[src/rtl/uart_rx.sv]
`timescale 1ns/1ps
// uart_rx -- 8-bit asynchronous serial receiver with selectable baud rate.
//
// Frame: one start bit (low), eight data bits LSB first, an optional even
// parity bit, and one stop bit (high). Each bit is sampled at its centre.
// The centre is found by waiting half a bit period after the start edge, and
// then one full bit period for every bit after that.
//
// Build option:
//   UART_RX_PARITY_EN  defined   -> the frame carries one even-parity bit after
//                                   data bit 7. A parity mismatch raises
//                                   parity_err in place of valid.
//                      undefined -> 8N1 frame with no parity bit. parity_err is
//                                   tied low.
//
// Parameters:
//   CLK_HZ       system clock frequency in Hz; bit period = CLK_HZ / baud
//
// Ports:
//   clk          system clock, rising edge
//   rst          asynchronous active-high reset
//   en           receiver enable; low forces IDLE
//   baud_sel     0=9600, 1=19200, 2=38400, 3=115200; sampled at start of frame
//   rx           serial line, idle high, asynchronous to clk
//   data         last received byte (updated on good and bad stop bits)
//   valid        one-cycle pulse: data holds a good frame
//   frame_err    one-cycle pulse: stop bit sampled low
//   parity_err   one-cycle pulse: parity mismatch with a good stop bit
//   busy         high whenever the FSM is not in IDLE
//   state_dbg_o  current FSM state encoding (IDLE=0 START=1 DATA=2
//                PARITY=3 STOP=4)
//
// Handshake: valid, frame_err and parity_err are single-cycle pulses with no
// back-pressure. The consumer must capture data on the cycle that valid is
// high. At most one of the three pulses is high in any cycle.

module uart_rx #(
  parameter int unsigned CLK_HZ = 100_000_000
) (
  input  logic       clk,
  input  logic       rst,
  input  logic       en,
  input  logic [1:0] baud_sel,
  input  logic       rx,
  output logic [7:0] data,
  output logic       valid,
  output logic       frame_err,
  output logic       parity_err,
  output logic       busy,
  output logic [2:0] state_dbg_o
);

  // Bit periods in clock cycles for each selectable baud rate.
  localparam logic [15:0] DIV_9600   = 16'(CLK_HZ / 9600);
  localparam logic [15:0] DIV_19200  = 16'(CLK_HZ / 19200);
  localparam logic [15:0] DIV_38400  = 16'(CLK_HZ / 38400);
  localparam logic [15:0] DIV_115200 = 16'(CLK_HZ / 115200);

  typedef enum logic [2:0] {
    IDLE   = 3'd0,
    START  = 3'd1,
    DATA   = 3'd2,
`ifdef UART_RX_PARITY_EN
    PARITY = 3'd3,
`endif
    STOP   = 3'd4
  } state_t;

  function automatic logic [15:0] div_for(input logic [1:0] sel);
    logic [15:0] d;
    case (sel)
      2'd0:    d = DIV_9600;
      2'd1:    d = DIV_19200;
      2'd2:    d = DIV_38400;
      default: d = DIV_115200;
    endcase
    return d;
  endfunction

  // Synchronizer and edge-detect history. All three flops reset high so that
  // leaving reset never looks like a falling edge.
  logic rx_meta_q;
  logic rx_sync_q;
  logic rx_prev_q;

  state_t      state_q;
  logic [15:0] cnt_q;
  logic [15:0] div_q;
  logic [2:0]  bit_q;
  logic [7:0]  shift_q;
  logic [7:0]  data_q;
  logic        valid_q;
  logic        ferr_q;
`ifdef UART_RX_PARITY_EN
  logic        perr_q;
  logic        par_bad_q;
`endif

  logic        fall_w;
  logic [15:0] half_m1_w;
  logic [15:0] div_m1_w;

  // A start edge is only seen as a 1->0 transition. A line held low (break)
  // therefore cannot restart the receiver until it has gone high again.
  assign fall_w    = rx_prev_q & ~rx_sync_q;
  assign half_m1_w = (div_q >> 1) - 16'd1;
  assign div_m1_w  = div_q - 16'd1;

  always_ff @(posedge clk or posedge rst) begin
    if (rst) begin
      rx_meta_q <= 1'b1;
      rx_sync_q <= 1'b1;
      rx_prev_q <= 1'b1;
    end else begin
      rx_meta_q <= rx;
      rx_sync_q <= rx_meta_q;
      rx_prev_q <= rx_sync_q;
    end
  end

  always_ff @(posedge clk or posedge rst) begin
    if (rst) begin
      state_q   <= IDLE;
      cnt_q     <= '0;
      div_q     <= '0;
      bit_q     <= '0;
      shift_q   <= '0;
      data_q    <= '0;
      valid_q   <= 1'b0;
      ferr_q    <= 1'b0;
`ifdef UART_RX_PARITY_EN
      perr_q    <= 1'b0;
      par_bad_q <= 1'b0;
`endif
    end else begin
      // Output pulses last one cycle unless the STOP branch sets them.
      valid_q <= 1'b0;
      ferr_q  <= 1'b0;
`ifdef UART_RX_PARITY_EN
      perr_q  <= 1'b0;
`endif
      if (!en) begin
        state_q <= IDLE;
        cnt_q   <= '0;
      end else begin
        case (state_q)
          IDLE: begin
            if (fall_w) begin
              state_q <= START;
              cnt_q   <= '0;
              bit_q   <= '0;
              // The rate is frozen for the whole frame.
              div_q   <= div_for(baud_sel);
            end
          end

          START: begin
            if (cnt_q == half_m1_w) begin
              cnt_q <= '0;
              // A line that has gone high again by mid-start is a glitch.
              state_q <= rx_sync_q ? IDLE : DATA;
            end else begin
              cnt_q <= cnt_q + 16'd1;
            end
          end

          DATA: begin
            if (cnt_q == div_m1_w) begin
              cnt_q   <= '0;
              shift_q <= {rx_sync_q, shift_q[7:1]};
              bit_q   <= bit_q + 3'd1;
              if (bit_q == 3'd7) begin
`ifdef UART_RX_PARITY_EN
                state_q <= PARITY;
`else
                state_q <= STOP;
`endif
              end
            end else begin
              cnt_q <= cnt_q + 16'd1;
            end
          end

`ifdef UART_RX_PARITY_EN
          PARITY: begin
            if (cnt_q == div_m1_w) begin
              cnt_q     <= '0;
              // Even parity: the parity bit equals the XOR of the data bits.
              par_bad_q <= (rx_sync_q != ^shift_q);
              state_q   <= STOP;
            end else begin
              cnt_q <= cnt_q + 16'd1;
            end
          end
`endif

          STOP: begin
            if (cnt_q == div_m1_w) begin
              cnt_q  <= '0;
              data_q <= shift_q;
              if (rx_sync_q) begin
`ifdef UART_RX_PARITY_EN
                if (par_bad_q) perr_q <= 1'b1;
                else           valid_q <= 1'b1;
`else
                valid_q <= 1'b1;
`endif
              end else begin
                ferr_q <= 1'b1;
              end
              // The FSM leaves at mid-stop-bit so that a start edge
              // immediately after the stop bit is still caught.
              state_q <= IDLE;
            end else begin
              cnt_q <= cnt_q + 16'd1;
            end
          end

          default: begin
            state_q <= IDLE;
            cnt_q   <= '0;
          end
        endcase
      end
    end
  end

  assign data        = data_q;
  assign valid       = valid_q;
  assign frame_err   = ferr_q;
`ifdef UART_RX_PARITY_EN
  assign parity_err  = perr_q;
`else
  assign parity_err  = 1'b0;
`endif
  assign busy        = (state_q != IDLE);
  assign state_dbg_o = state_q;

endmodule

[config.mk]
export PLATFORM = ihp-sg13g2
export DESIGN_NAME = uart_rx
export DESIGN_NICKNAME = d
export VERILOG_FILES = /design/src/rtl/uart_rx.sv
export SDC_FILE = /design/constraint.sdc
export NUM_CORES = 1
export LEC_CHECK = 0
export ABC_AREA = 1
export BUFFER_PORTS_ARGS = -buffer_cell sg13g2_buf_4
export CAP_MARGIN = 0
export CORE_MARGIN = 20
export CORE_UTILIZATION = 35
export CTS_BUF_LIST = sg13g2_buf_4
export DETAILED_ROUTE_END_ITERATION = 8
export HOLD_SLACK_MARGIN = 0.03
export PLACE_DENSITY = 0.51
export SLEW_MARGIN = 40
export SYNTH_ARGS = -nofsm -noshare
export SYNTH_HDL_FRONTEND = slang
export SYNTH_SLANG_ARGS = --single-unit
[constraint.sdc]
create_clock -name clk -period 1.7 [get_ports clk]
set_input_delay 0.34 -clock clk [delete_from_list [all_inputs] [get_ports clk]]
set_output_delay 0.34 -clock clk [all_outputs]
set_load 0.1 [all_outputs]
**After elaboration in Yosys (flattened, before gate mapping)**

Index checks and enable logic that the tools add are counted.
W data, S select, Z words.

- $mul: 0
- Shifts and indexed selects: 0
- Bitwise gates (word level): 2
- Muxes and demuxes: 25
- Div/mod/pow operators: 0
- Eq/ne operators: 15
- Order comparisons: 0
- $add $sub $neg: 4
- Reductions and logical operators: 10

Operators by type and width:

| operator | count |
|---|---|
| $mux W16 | 4 |
| $pmux W16 S3 | 1 |
| $pmux W14 S3 | 1 |
| $eq A16 B16 Y1 | 2 |
| $mux W3 | 8 |
| $add A16 B1 Y16 const B | 1 |
| $sub A15 B1 Y16 const B | 1 |
| $sub A16 B1 Y16 const B | 1 |
| $ne A3 B3 Y1 const B | 5 |
| $pmux W3 S4 | 1 |
| $reduce_and A3 Y1 | 3 |
| $mux W1 | 8 |
| $eq A3 B3 Y1 const B | 2 |
| $pmux W3 S2 | 1 |
| $reduce_and A5 Y1 | 1 |
| $ne A2 B2 Y1 const B | 2 |
| $reduce_and A4 Y1 | 1 |
| $add A3 B1 Y3 const B | 1 |
| $eq A3 B1 Y1 const B | 1 |
| $eq A3 B2 Y1 const B | 1 |
| $logic_not A3 Y1 | 1 |
| $reduce_bool A3 Y1 | 1 |
| $eq A2 B1 Y1 const B | 1 |
| $eq A2 B2 Y1 const B | 1 |
| 6 further kinds | 6 |

- Word-level logic and storage cells: 67
- Memories kept: 0
- RAM bits: 0
- Bits in latches: 0
- Register bits: 59
- Bits of input ports: 6
- Memory bits (read-only): 0
- Output and inout port bits: 15

**Depth between registers and ports, before layout**

Gate-level depths: netlist of the first run.

- Depth after elaboration: 5
- Mapped depth: 17

**Worst setup path before layout of the first run**

Ideal clock, no wire load.

- Kind: register to register
- Start: reg div_q[9]
- End: reg cnt_q[12]
- Clock period less this slack: 1691 ps
- Setup time: 121 ps
- Arrival time: 1571 ps
- Stages on the path, launching flop included: 15
- Slack: 9 ps
- Buffers on the path: 3
- Cell sequence: dfrbpq_1 buf_8 nor2_2 nand4_1 nor3_2 nand3_1 buf_4 nand3_1 nand2_1 nor2_1 nand3_1 a21oi_2 nor2b_2 buf_8 nor2_1

- Word-level cells in the longest chain between the ends: 5
- Elaborated cells on any way between the ends: 8
- Those cells by class: 2 x add/sub; 2 x eq/ne; 4 x mux

Ends and longest elaborated chain:

| what | RTL line | RTL |
|---|---|---|
| start: declaration | 88 | `logic [15:0] div_q;` |
| start signal: assignment | 153 | `div_q <= div_for(baud_sel);` |
| $sub A16 B1 Y16 / $sub A15 B1 Y16 (equally long branches) | 107, 106 |  |
| $eq A16 B16 Y1, on equally long branches | 168, 198, 158 |  |
| $mux W16, on equally long branches | 168, 198, 158 |  |
| $pmux W16 S3 (*) | 146 | `case (state_q)` |
| $mux W16 (*) | 142 | `if (!en) begin` |
| end signal: assignment | 163 | `cnt_q <= cnt_q + 16'd1;` |
| end signal: assignment | 180 | `cnt_q <= cnt_q + 16'd1;` |
| end signal: assignment | 215 | `cnt_q <= cnt_q + 16'd1;` |
| end: declaration | 87 | `logic [15:0] cnt_q;` |

Mark *: on every way between the ends. The rest lies on a longest branch, timed or not.
A chain may end at the register's enable or synchronous reset.

**Worst setup path after layout of the first run**

- Start: reg div_q[9]
- End: reg state_q[1], in the netlist state_dbg_o[1]

- Word-level cells in the longest chain between the ends: 4
- Elaborated cells on any way between the ends: 8
- Those cells by class: 2 x add/sub; 5 x eq/ne; 1 x reduce/logical

Ends and longest elaborated chain:

| what | RTL line | RTL |
|---|---|---|
| $sub A16 B1 Y16 / $sub A15 B1 Y16 (equally long branches) | 107, 106 |  |
| $eq A16 B16 Y1, on equally long branches | 168, 198, 158 |  |
| $ne A3 B3 Y1 (no source line) | n/a |  |
| $reduce_and A5 Y1 (no source line) (*) | n/a |  |
| end signal: assignment | 161 | `state_q <= rx_sync_q ? IDLE : DATA;` |
| end: declaration | 86 | `state_t state_q;` |

Marks and branches as above.

==> results of run 1 <==
## cell families after synthesis
group | after synthesis | synth area share [%]
and+or+nand+nor | 197 | 29.5
AOI/OAI and AO/OA | 54 | 9.39
xor gates and xnor gates | 26 | 6.95
buffers and inverters | 56 | 7.05
DFF | 52 | 46.9
other | 1 | 0.134
## state kept, by name, summed over array words and instances (netlist names)
signal and flops:
rx_sync_q 1, div_q 9, data 8, rx_prev_q 1
frame_err 1, state_dbg_o 3, rx_meta_q 1, cnt_q 16
bit_q 3, valid 1, shift_q 8
## power breakdown
part           total (mW)  switching, mW  internal, mW
clock network       0.482          0.278         0.203
registers            1.76         0.0333          1.72
logic               0.485          0.294         0.191
## critical path: cells and delay by family, from the launching register on
kind / cells / cell delay (ns)
AOI/OAI and AO/OA: 1 / 0.09
and+or+nand+nor: 11 / 0.89
buffers and inverters: 4 / 0.43
DFF: 1 / 0.20
## layer usage
metal | share of wire, % | GRT usage (%) | wire [µm] | up-vias
Metal1 | - | - | - | 1437
Metal2 | 51 | 12.4 | 5140 | 1164
Metal3 | 48 | 9.29 | 4790 | 15
Metal4 | 0.87 | 0 | 87 | 0
Metal5 | 0 | 0 | 0 | -
## worst paths after layout
check | start | endpoint | slack [ns] | cells past startpoint
setup / recovery | div_q[9]$_DFFE_PP0P_ | state_dbg_o[1]$_DFFE_PP0P_ | -0.03 | 16
hold / removal | rx_meta_q$_DFF_PP1_ | rx_sync_q$_DFF_PP1_ | 0.20 | 0
setup reg to reg | div_q[9]$_DFFE_PP0P_ | state_dbg_o[1]$_DFFE_PP0P_ | -0.03 | 16
hold reg to reg | rx_meta_q$_DFF_PP1_ | rx_sync_q$_DFF_PP1_ | 0.20 | 0
max in group asynchronous | rst | state_dbg_o[1]$_DFFE_PP0P_ | 0.87 | 4
min in group asynchronous | rst | rx_meta_q$_DFF_PP1_ | 0.48 | 2
## cells in the final DEF, fill, tap and decap left out, drive strengths merged
| cell type | count |
|---|---|
| a21o | 3 |
| a21oi | 17 |
| a22oi | 2 |
| and2 | 1 |
| and3 | 1 |
| buf | 90 |
| dfrbpq | 52 |
| inv | 53 |
| nand2 | 95 |
| nand2b | 9 |
| nand3 | 24 |
| nand4 | 5 |
| nor2 | 44 |
| nor2b | 5 |
| nor3 | 11 |
| nor4 | 1 |
| o21ai | 32 |
| or2 | 1 |
| tielo | 1 |
| xnor2 | 22 |
| xor2 | 4 |
## cell type report
class / instances / area [µm²] / area share, %
inverter: 49 / 270 / 4.23
sequential: 52 / 2550 / 39.9
multi-input combinational: 277 / 2600 / 40.7
clock buffer: 9 / 131 / 2.04
timing repair buffer: 81 / 815 / 12.7
tie: 1 / 7.26 / 0.114
clock inverter: 4 / 21.8 / 0.341
## what timing repair did
action | in CTS | in global routing
pin swaps | 3 | 7
resized for setup | 9 | 33
setup buffers | 8 | 9
endpoints found under the setup margin | 29 | 37
## metrics by stage
step | hold slack, ns | instances | cell area, µm²
finish | 0.203 | 473 | 6390
global route | 0.187 | 473 | 6390
CTS | 0.205 | 466 | 6220
detailed placement | 0.193 | 445 | 5990
global placement | 0.189 | 445 | 5990
floorplan | 0.184 | 386 | 5430
==> run metrics, run 1 <==
final worst setup slack=-0.0275 ns; post-layout minimum cycle time=1.73 ns; Via Count=2,616; peak supply drop=5.36 mV; RSZ-0062 raised after global routing=yes; final worst path period share=102%; critical path fanouts, max=5; share of cells above drive strength 1=19.7%; worst path arrival time=1.85 ns; Mean Syn Cell Area=14.1 µm²; most common library cells after synthesis=87 x nand2_1, 52 x dfrbpq_1, 48 x inv_1; MaxCap Viol Count=0; Root Buffer Master=buf_4; Detail Placement HPWL=7930 µm; drt total wl=10,000 µm; initial core utilization=36.1%; Final Core Density=42.5%; CTS tree=done; row count=32; CP Capture Type=register; initial antenna violation count=0; largest net degree at the start of global routing=9; Max H-tree Level=3; Yosys top cell area share=46.9%; post-synthesis register bit count=52; Synth warnings=1; max-fanout violation count=0; vias in the first global route=2,775; Synth Instances=386; Cell Pwr Density=426 nW/µm²; Worst Max-Slew Pin Slew=0.320 ns; Longest Clk Path Bufs=2; Power, Total=2.72 mW; vias per std cell=5.53; setup tns final=-0.212 ns; fin. max-slew vios=0; most common cell in the synthesized netlist=nand2_1; f_max=579 MHz; slowest CP cell=dfrbpq_2; critical path class=register to register; gr usage total=5.34%; # port buffers=19; Die Wd=165 µm; Hold-fix buffers, CTS=0; Clock Sinks=52; Static Leak=563 nW; fill count=960; routed length per instance=21.2 µm; synthesized net count=392; Place WS=-0.0566 ns; cells along the critical path=nor2_2 > nand4_1 > buf_2 > nor3_2 > nand3_1 > buf_2 > nand3_1 > nand2_2 > nor2_2 > nand3_1 > a21oi_2 > buf_1 > buf_2 > nand2_2 > nand2_2 > nand2_2; status=complete, but fails checks; Main synth FF type=dfrbpq_1; die area=27,100 µm²; clock skew=0.00973 ns; antenna cells=0; Placer Congestion=0.480; DIE HEIGHT=165 µm; crit start category=register; router iterations before antenna repair=4; Worst Hold Class=register to register; CP max stage delay=0.20 ns; library cells used by synthesis=30; failing checks=negative setup slack; WP data required=1.82 ns; drt first-iter violations=84; Tap Count=0; grt ovf=0; Slew HR=87.3%; cell mode on critical path=nand2_2; Worst-Skew Late Latency=0.24 ns; first-pass GRT wire length=16,300 µm; Ports=21; Placeable Area=15,000 µm²; Inserted Clock Buffers=9; Seq/Total Area, Yosys=46.9%; # DRC=0; endpoints failing setup=10; Worst-path clk slew=0.05 ns; Synth area leader=dfrbpq_1; Cell Area, Synth=5430 µm²; post-route ant nets=0; layout overhead on the synthesized area=17.8%; Fin. Hold Viols=0; Final nets=477; synth top area cells=dfrbpq_1 47%, nand2_1 12%, xnor2_1 5.9%
Power figures use the tool's default switching activity.
==> run 2, diff against run 1 <==
--- a/config.mk
+++ b/config.mk
@@ -13,7 +13,7 @@
 export CTS_BUF_LIST = sg13g2_buf_4
 export DETAILED_ROUTE_END_ITERATION = 8
 export HOLD_SLACK_MARGIN = 0.03
-export PLACE_DENSITY = 0.51
+export PLACE_DENSITY = 0.49
 export SLEW_MARGIN = 40
 export SYNTH_ARGS = -nofsm -noshare
 export SYNTH_HDL_FRONTEND = slang
==> constraint.sdc (replaced) <==
create_clock -name clk -period 2.13 [get_ports clk]
set_input_delay 0.426 -clock clk [delete_from_list [all_inputs] [get_ports clk]]
set_output_delay 0.426 -clock clk [all_outputs]
set_load 0.1 [all_outputs]
==> run 2 against run 1 <==
The flow now finishes without violations. Sequential cell count did not move. Sequential power fell by 20%. Worst setup slack gained 0.24 ns. Critical endpoint is now cnt_q[9]$_DFFE_PP0P_. Highest routed layer unchanged.
==> run metrics, run 2 (synthesis results as in run 1) <==
WP data required=2.25 ns (+0.43 ns); peak supply drop=3.28 mV (-39%); Cell Count, Final, Fillers Out=435 (-8.0%); instance count on the critical path=15 (-1); Final nets=439 (-8.0%); Detail Placement HPWL=7650 µm (-3.5%); initial antenna violation count=0 (unchanged); Static Leak=585 nW (+4.0%); row count=32 (unchanged); final worst path period share=89.8% (-12 points); setup tns final=0 ns (+0.212 ns); RSZ-0062 raised after global routing=no; hold_ws=0.205 ns (+0.00170 ns); router iterations before antenna repair=4 (unchanged); Largest regs=cnt_q: 16 flops, div_q: 9 flops; clock skew=0.00657 ns (-0.00316 ns); layout overhead on the synthesized area=9.23%; Final Instance Area=5930 µm² (-7.3%); max-fanout violation count=0 (unchanged); Top reg by flops=cnt_q; Area after DPL=5760 µm² (-3.8%); initial core utilization=36.1% (unchanged); vias per std cell=5.64 (+2.0%); antenna cells=0 (unchanged); # port buffers=19 (unchanged); CP bufs+invs=2 (-2); Placer Congestion=0.479 (-0.13%); Ports=21 (unchanged); Worst Max-Slew Pin Slew=0.311 ns (-0.00841 ns); Clock Sinks=52 (unchanged); slowest CP cell=dfrbpq_1; post-layout minimum cycle time=1.91 ns (+0.186 ns); crit start category=register; # DRC=0 (unchanged); f_max=523 MHz (-9.7%); Inserted Clock Buffers=9 (unchanged); first-pass GRT wire length=16,000 µm (-2.2%); worst path arrival time=2.04 ns (+0.19 ns); Slew HR=87.6% (+0.34 points); grt ovf=0 (unchanged); Cell Pwr Density=357 nW/µm² (-16%); share of cells above drive strength 1=10.8% (-8.9 points); drt total wl=9580 µm (-4.4%); fill count=993 (+3.4%); final worst setup slack=0.217 ns (+0.244 ns); drt first-iter violations=66 (-21%); Root Buffer Master=buf_4; leading cell type in the layout, fill and taps excluded=nand2_1; Placeable Area=15,000 µm² (unchanged); Die Wd=165 µm (unchanged); Longest Clk Path Bufs=2 (unchanged); Worst-Skew Late Latency=0.24 ns (about the same); Tap Count=0 (unchanged); routed length per instance=22.0 µm (+3.9%); Worst Hold Class=register to register; Via Count=2,455 (-6.2%); Worst R2R Path Depth=15 (-1); dpl cells=421 (-5.4%); Max H-tree Level=3 (unchanged); cell mode on critical path=nand2_1; status=complete, no violations; CP Capture Type=register; MaxCap Viol Count=0 (unchanged); critical path class=register to register; Hold Path Stages=0 (unchanged); max FFs per register=16 (unchanged); CP max stage delay=0.19 ns (about the same); post-route ant nets=0 (unchanged); Fin. Hold Viols=0 (unchanged); cells along the critical path=nor2_2 > nand4_1 > buf_4 > nor2_1 > nand2_1 > nand2_1 > nand3_1 > nand2_1 > nand2_1 > nor2_1 > nand3_1 > a21oi_2 > nor2b_2 > buf_1 > nor2_1; commonest non-fill, non-tap cells in the layout=87 x nand2_1, 52 x inv_1, 52 x dfrbpq_1; DIE HEIGHT=165 µm (unchanged); die area=27,100 µm² (unchanged); fin. max-slew vios=0 (unchanged); Worst-path clk slew=0.05 ns (about the same); gr usage total=5.22% (-0.12 points); endpoints failing setup=0 (-10); CP delay by family, top=simple AND/OR/NAND/NOR gates; Place WS=0.186 ns (+0.243 ns); CTS tree=done; largest net degree at the start of global routing=9 (unchanged); critical path fanouts, max=6 (+1); vias in the first global route=2,660 (-4.1%)
## run 2: cell count changes in the layout (fill, tap and decap cells not counted), sizes merged
cell	previous run	this run
buf	90	52
## run 2: path summary, 6_finish.rpt
check / start / end / slack (ns)
min in group asynchronous: rst / rx_meta_q$_DFF_PP1_ / 0.53
max reg2reg: div_q[9]$_DFFE_PP0P_ / cnt_q[9]$_DFFE_PP0P_ / 0.22
max: div_q[9]$_DFFE_PP0P_ / cnt_q[9]$_DFFE_PP0P_ / 0.22
min reg2reg: rx_meta_q$_DFF_PP1_ / rx_sync_q$_DFF_PP1_ / 0.20
max in group asynchronous: rst / bit_q[0]$_DFFE_PP0P_ / 1.15
min: rx_meta_q$_DFF_PP1_ / rx_sync_q$_DFF_PP1_ / 0.20
## run 2: where the power goes
| group | internal [mW] | switching [mW] | total [mW] |
|---|---|---|---|
| Sequential | 1.37 | 0.0279 | 1.40 |
| Combinational | 0.118 | 0.208 | 0.327 |
| Clock | 0.162 | 0.222 | 0.384 |
| Total | 1.65 | 0.458 | 2.11 |
## run 2: metal layers
metal | GRT usage, % | routed length, µm | share of wire, %
Metal5 | 0 | 0 | 0
Metal3 | 9.01 | 4590 | 48
Metal4 | 0 | 40 | 0.42
Metal2 | 12.2 | 4940 | 52
## run 2: what timing repair did
| action | 4_1_cts | 5_1_grt |
|---|---|---|
| endpoints found under the hold margin | 0 | 0 |
| setup buffers | 0 | 1 |
| setup endpoints to repair | 0 | 21 |
| hold buffers | 0 | 0 |
| resized for setup | 0 | 0 |
## run 2: area by class of cell
class,count,area (µm²),share of cell area (%)
Clock buffer,9,131,2.20
Clock inverter,4,21.8,0.367
Inverter,49,269,4.53
Multi-Input combinational cell,277,2490,42.0
Sequential cell,52,2550,43.0
Tie cell,1,7.26,0.122
Timing Repair Buffer,43,463,7.81
## run 2: per-stage QoR
stage / util [%] / power (mW)
final: 39.4 / 2.11
after floorplan: - / 1.68
after CTS: 39.3 / 2.13
after global routing: 39.4 / 2.21
after detailed placement: 38.3 / 1.75
after global placement: 38.3 / 1.75
## run 2: worst reg2reg max path, delay by kind of cell (launching register included)
kind	cells	stage delay, ns
buf+inv	2	0.25
simple gates	12	1.23
compound gates	1	0.14
flops	1	0.19
==> run 3, diff against run 2 <==
==> constraint.sdc (replaced) <==
create_clock -name clk -period 2.13 [get_ports clk]
set_input_delay 0.5325 -clock clk [delete_from_list [all_inputs] [get_ports clk]]
set_output_delay 0.5325 -clock clk [all_outputs]
set_load 0.1 [all_outputs]
==> run 3 against run 2 <==
Critical path depth is the same. Maximum frequency is 1.6% higher. Critical path type unchanged. Largest power group unchanged. Die area stayed put. Via count is 0.45% lower.
==> run metrics, run 3 (synthesis results as in run 1) <==
initial core utilization=36.1% (unchanged); hold_ws=0.203 ns (-0.00111 ns); DIE HEIGHT=165 µm (unchanged); vias in the first global route=2,614 (-1.7%); fill count=985 (-0.81%); Static Leak=585 nW (-0.14%); largest net degree at the start of global routing=9 (unchanged); critical path class=register to register; Largest regs=cnt_q: 16 flops, div_q: 9 flops; critical path fanouts, max=8 (+2); endpoints failing setup=0 (unchanged); Max H-tree Level=3 (unchanged); Hold-fix buffers, CTS=0 (unchanged); Worst-path clk slew=0.05 ns (about the same); initial antenna violation count=0 (unchanged); peak supply drop=5.11 mV (+56%); Longest Clk Path Bufs=2 (unchanged); first-pass GRT wire length=15,600 µm (-2.0%); commonest non-fill, non-tap cells in the layout=87 x nand2_1, 52 x inv_1, 52 x dfrbpq_1; CTS tree=done; Detail Placement HPWL=7420 µm (-3.0%); Inserted Clock Buffers=9 (unchanged); # port buffers=19 (unchanged); worst flop-to-flop path startpoint=div_q[9]$_DFFE_PP0P_; Placeable Area=15,000 µm² (unchanged); Hold EP=rx_sync_q$_DFF_PP1_; post-layout minimum cycle time=1.88 ns (-0.0301 ns); clock skew=0.00797 ns (+0.00139 ns); dpl cells=421 (unchanged); status=complete, no violations; Via Count=2,444 (-0.45%); sequential cell area=2550 µm² (unchanged); share of cells above drive strength 1=10.3% (-0.46 points); final worst path period share=88.4% (-1.4 points); R2R Setup Slk=0.25 ns (+0.03 ns); WP data required=2.23 ns (-0.02 ns); row count=32 (unchanged); Die Wd=165 µm (unchanged); Ports=21 (unchanged); Cell Pwr Density=356 nW/µm² (-0.11%); Worst Hold Class=register to register; max-fanout violation count=0 (unchanged); Tap Count=0 (unchanged); worst path arrival time=1.99 ns (-0.05 ns); cell mode on critical path=nand2_1; Clock Sinks=52 (unchanged); Top reg by flops=cnt_q; die area=27,100 µm² (unchanged); area of the multi-input gates=2490 µm² (unchanged); CTS resizes=0 (unchanged); Cell Count, Final, Fillers Out=435 (unchanged); RSZ-0062 raised after global routing=no; Worst-Skew Late Latency=0.24 ns (about the same); Placer Congestion=0.479 (about the same); # DRC=0 (unchanged); hold_sp=rx_meta_q$_DFF_PP1_; Root Buffer Master=buf_4; cells along the critical path=nor2_2 > nand4_1 > buf_4 > nor2_1 > nand2_1 > nand2_1 > nand2_1 > xnor2_1 > nand2_1 > nor2_1 > nand2_2 > inv_2 > nand2_2 > buf_1 > o21ai_1; grt ovf=0 (unchanged); antenna cells=0 (unchanged); setup tns final=0 ns (unchanged); drt first-iter violations=104 (+58%); post-route ant nets=0 (unchanged); Hold Path Stages=0 (unchanged); routed length per instance=21.6 µm (-2.0%); MaxCap Viol Count=0 (unchanged); Worst Max-Slew Pin Slew=0.329 ns (+0.0176 ns); vias per std cell=5.62 (-0.45%); gr usage total=5.13% (-0.097 points); slowest CP cell=dfrbpq_1; fin. max-slew vios=0 (unchanged); CP max stage delay=0.19 ns (about the same); Worst R2R Path Depth=15 (unchanged); layout overhead on the synthesized area=9.43%; Fin. Hold Viols=0 (unchanged); leading cell type in the layout, fill and taps excluded=nand2_1; f_max=531 MHz (+1.6%); Slew HR=86.9% (-0.70 points); Reg-to-Reg End=data[0]$_DFFE_PP0P_; Final nets=439 (unchanged); CP Capture Type=register; max FFs per register=16 (unchanged); drt total wl=9390 µm (-2.0%); crit start category=register; router iterations before antenna repair=4 (unchanged)
[run 3: cell type report]
class | instances | share of cell area (%)
Tie cell | 1 | 0.122
Clock inverter | 4 | 0.367
Sequential cell | 52 | 42.9
Timing Repair Buffer | 43 | 7.97
Clock buffer | 9 | 2.20
Inverter | 49 | 4.52
Multi-Input combinational cell | 277 | 41.9
[run 3: repair_timing]
| item | CTS | global route |
|---|---|---|
| setup buffers | 0 | 1 |
| setup endpoints to repair | 0 | 16 |
| endpoints found under the hold margin | 0 | 0 |
[run 3: where the power goes]
group / internal (mW) / switching, mW
combinational: 0.122 / 0.211
sequential: 1.37 / 0.0261
clock: 0.162 / 0.219
total: 1.66 / 0.456
[run 3: worst max-delay path by stage]
stage	startpoint	to	slack (ns)	cells after the start
2_1_floorplan	state_dbg_o[1]$_DFFE_PP0P_	busy	0.40	2
3_3_place_gp	en	cnt_q[3]$_DFFE_PP0P_	0.22	10
3_5_place_dp	div_q[9]$_DFFE_PP0P_	data[6]$_DFFE_PP0P_	0.21	14
4_1_cts	div_q[9]$_DFFE_PP0P_	data[7]$_DFFE_PP0P_	0.19	14
5_1_grt	div_q[9]$_DFFE_PP0P_	data[1]$_DFFE_PP0P_	0.009	15
6_report	div_q[9]$_DFFE_PP0P_	data[0]$_DFFE_PP0P_	0.25	15
[run 3: per-layer routing]
metal	wire [µm]	global-route usage (%)	up-vias
Metal5	0	0	-
Metal4	247	0	0
Metal3	4440	8.70	30
Metal2	4700	12.2	1054
Metal1	-	-	1360
[run 3: through the flow]
stage | util, % | cell area [µm²] | total power, mW | worst slack, ns
floorplan | - | 5430 | 1.68 | 0.400
global placement | 38.4 | 5770 | 1.75 | 0.216
detailed placement | 38.4 | 5770 | 1.75 | 0.214
CTS | 39.4 | 5920 | 2.13 | 0.186
global route | 39.5 | 5940 | 2.21 | 0.00851
finish | 39.5 | 5940 | 2.12 | 0.247
[run 3: worst max-delay path: cells and delay by family, from the launching register on]
family / cells / cell delay [ns]
buf+inv: 3 / 0.32
flops: 1 / 0.19
compound gates: 1 / 0.11
xor+xnor: 1 / 0.09
simple gates: 10 / 1.04
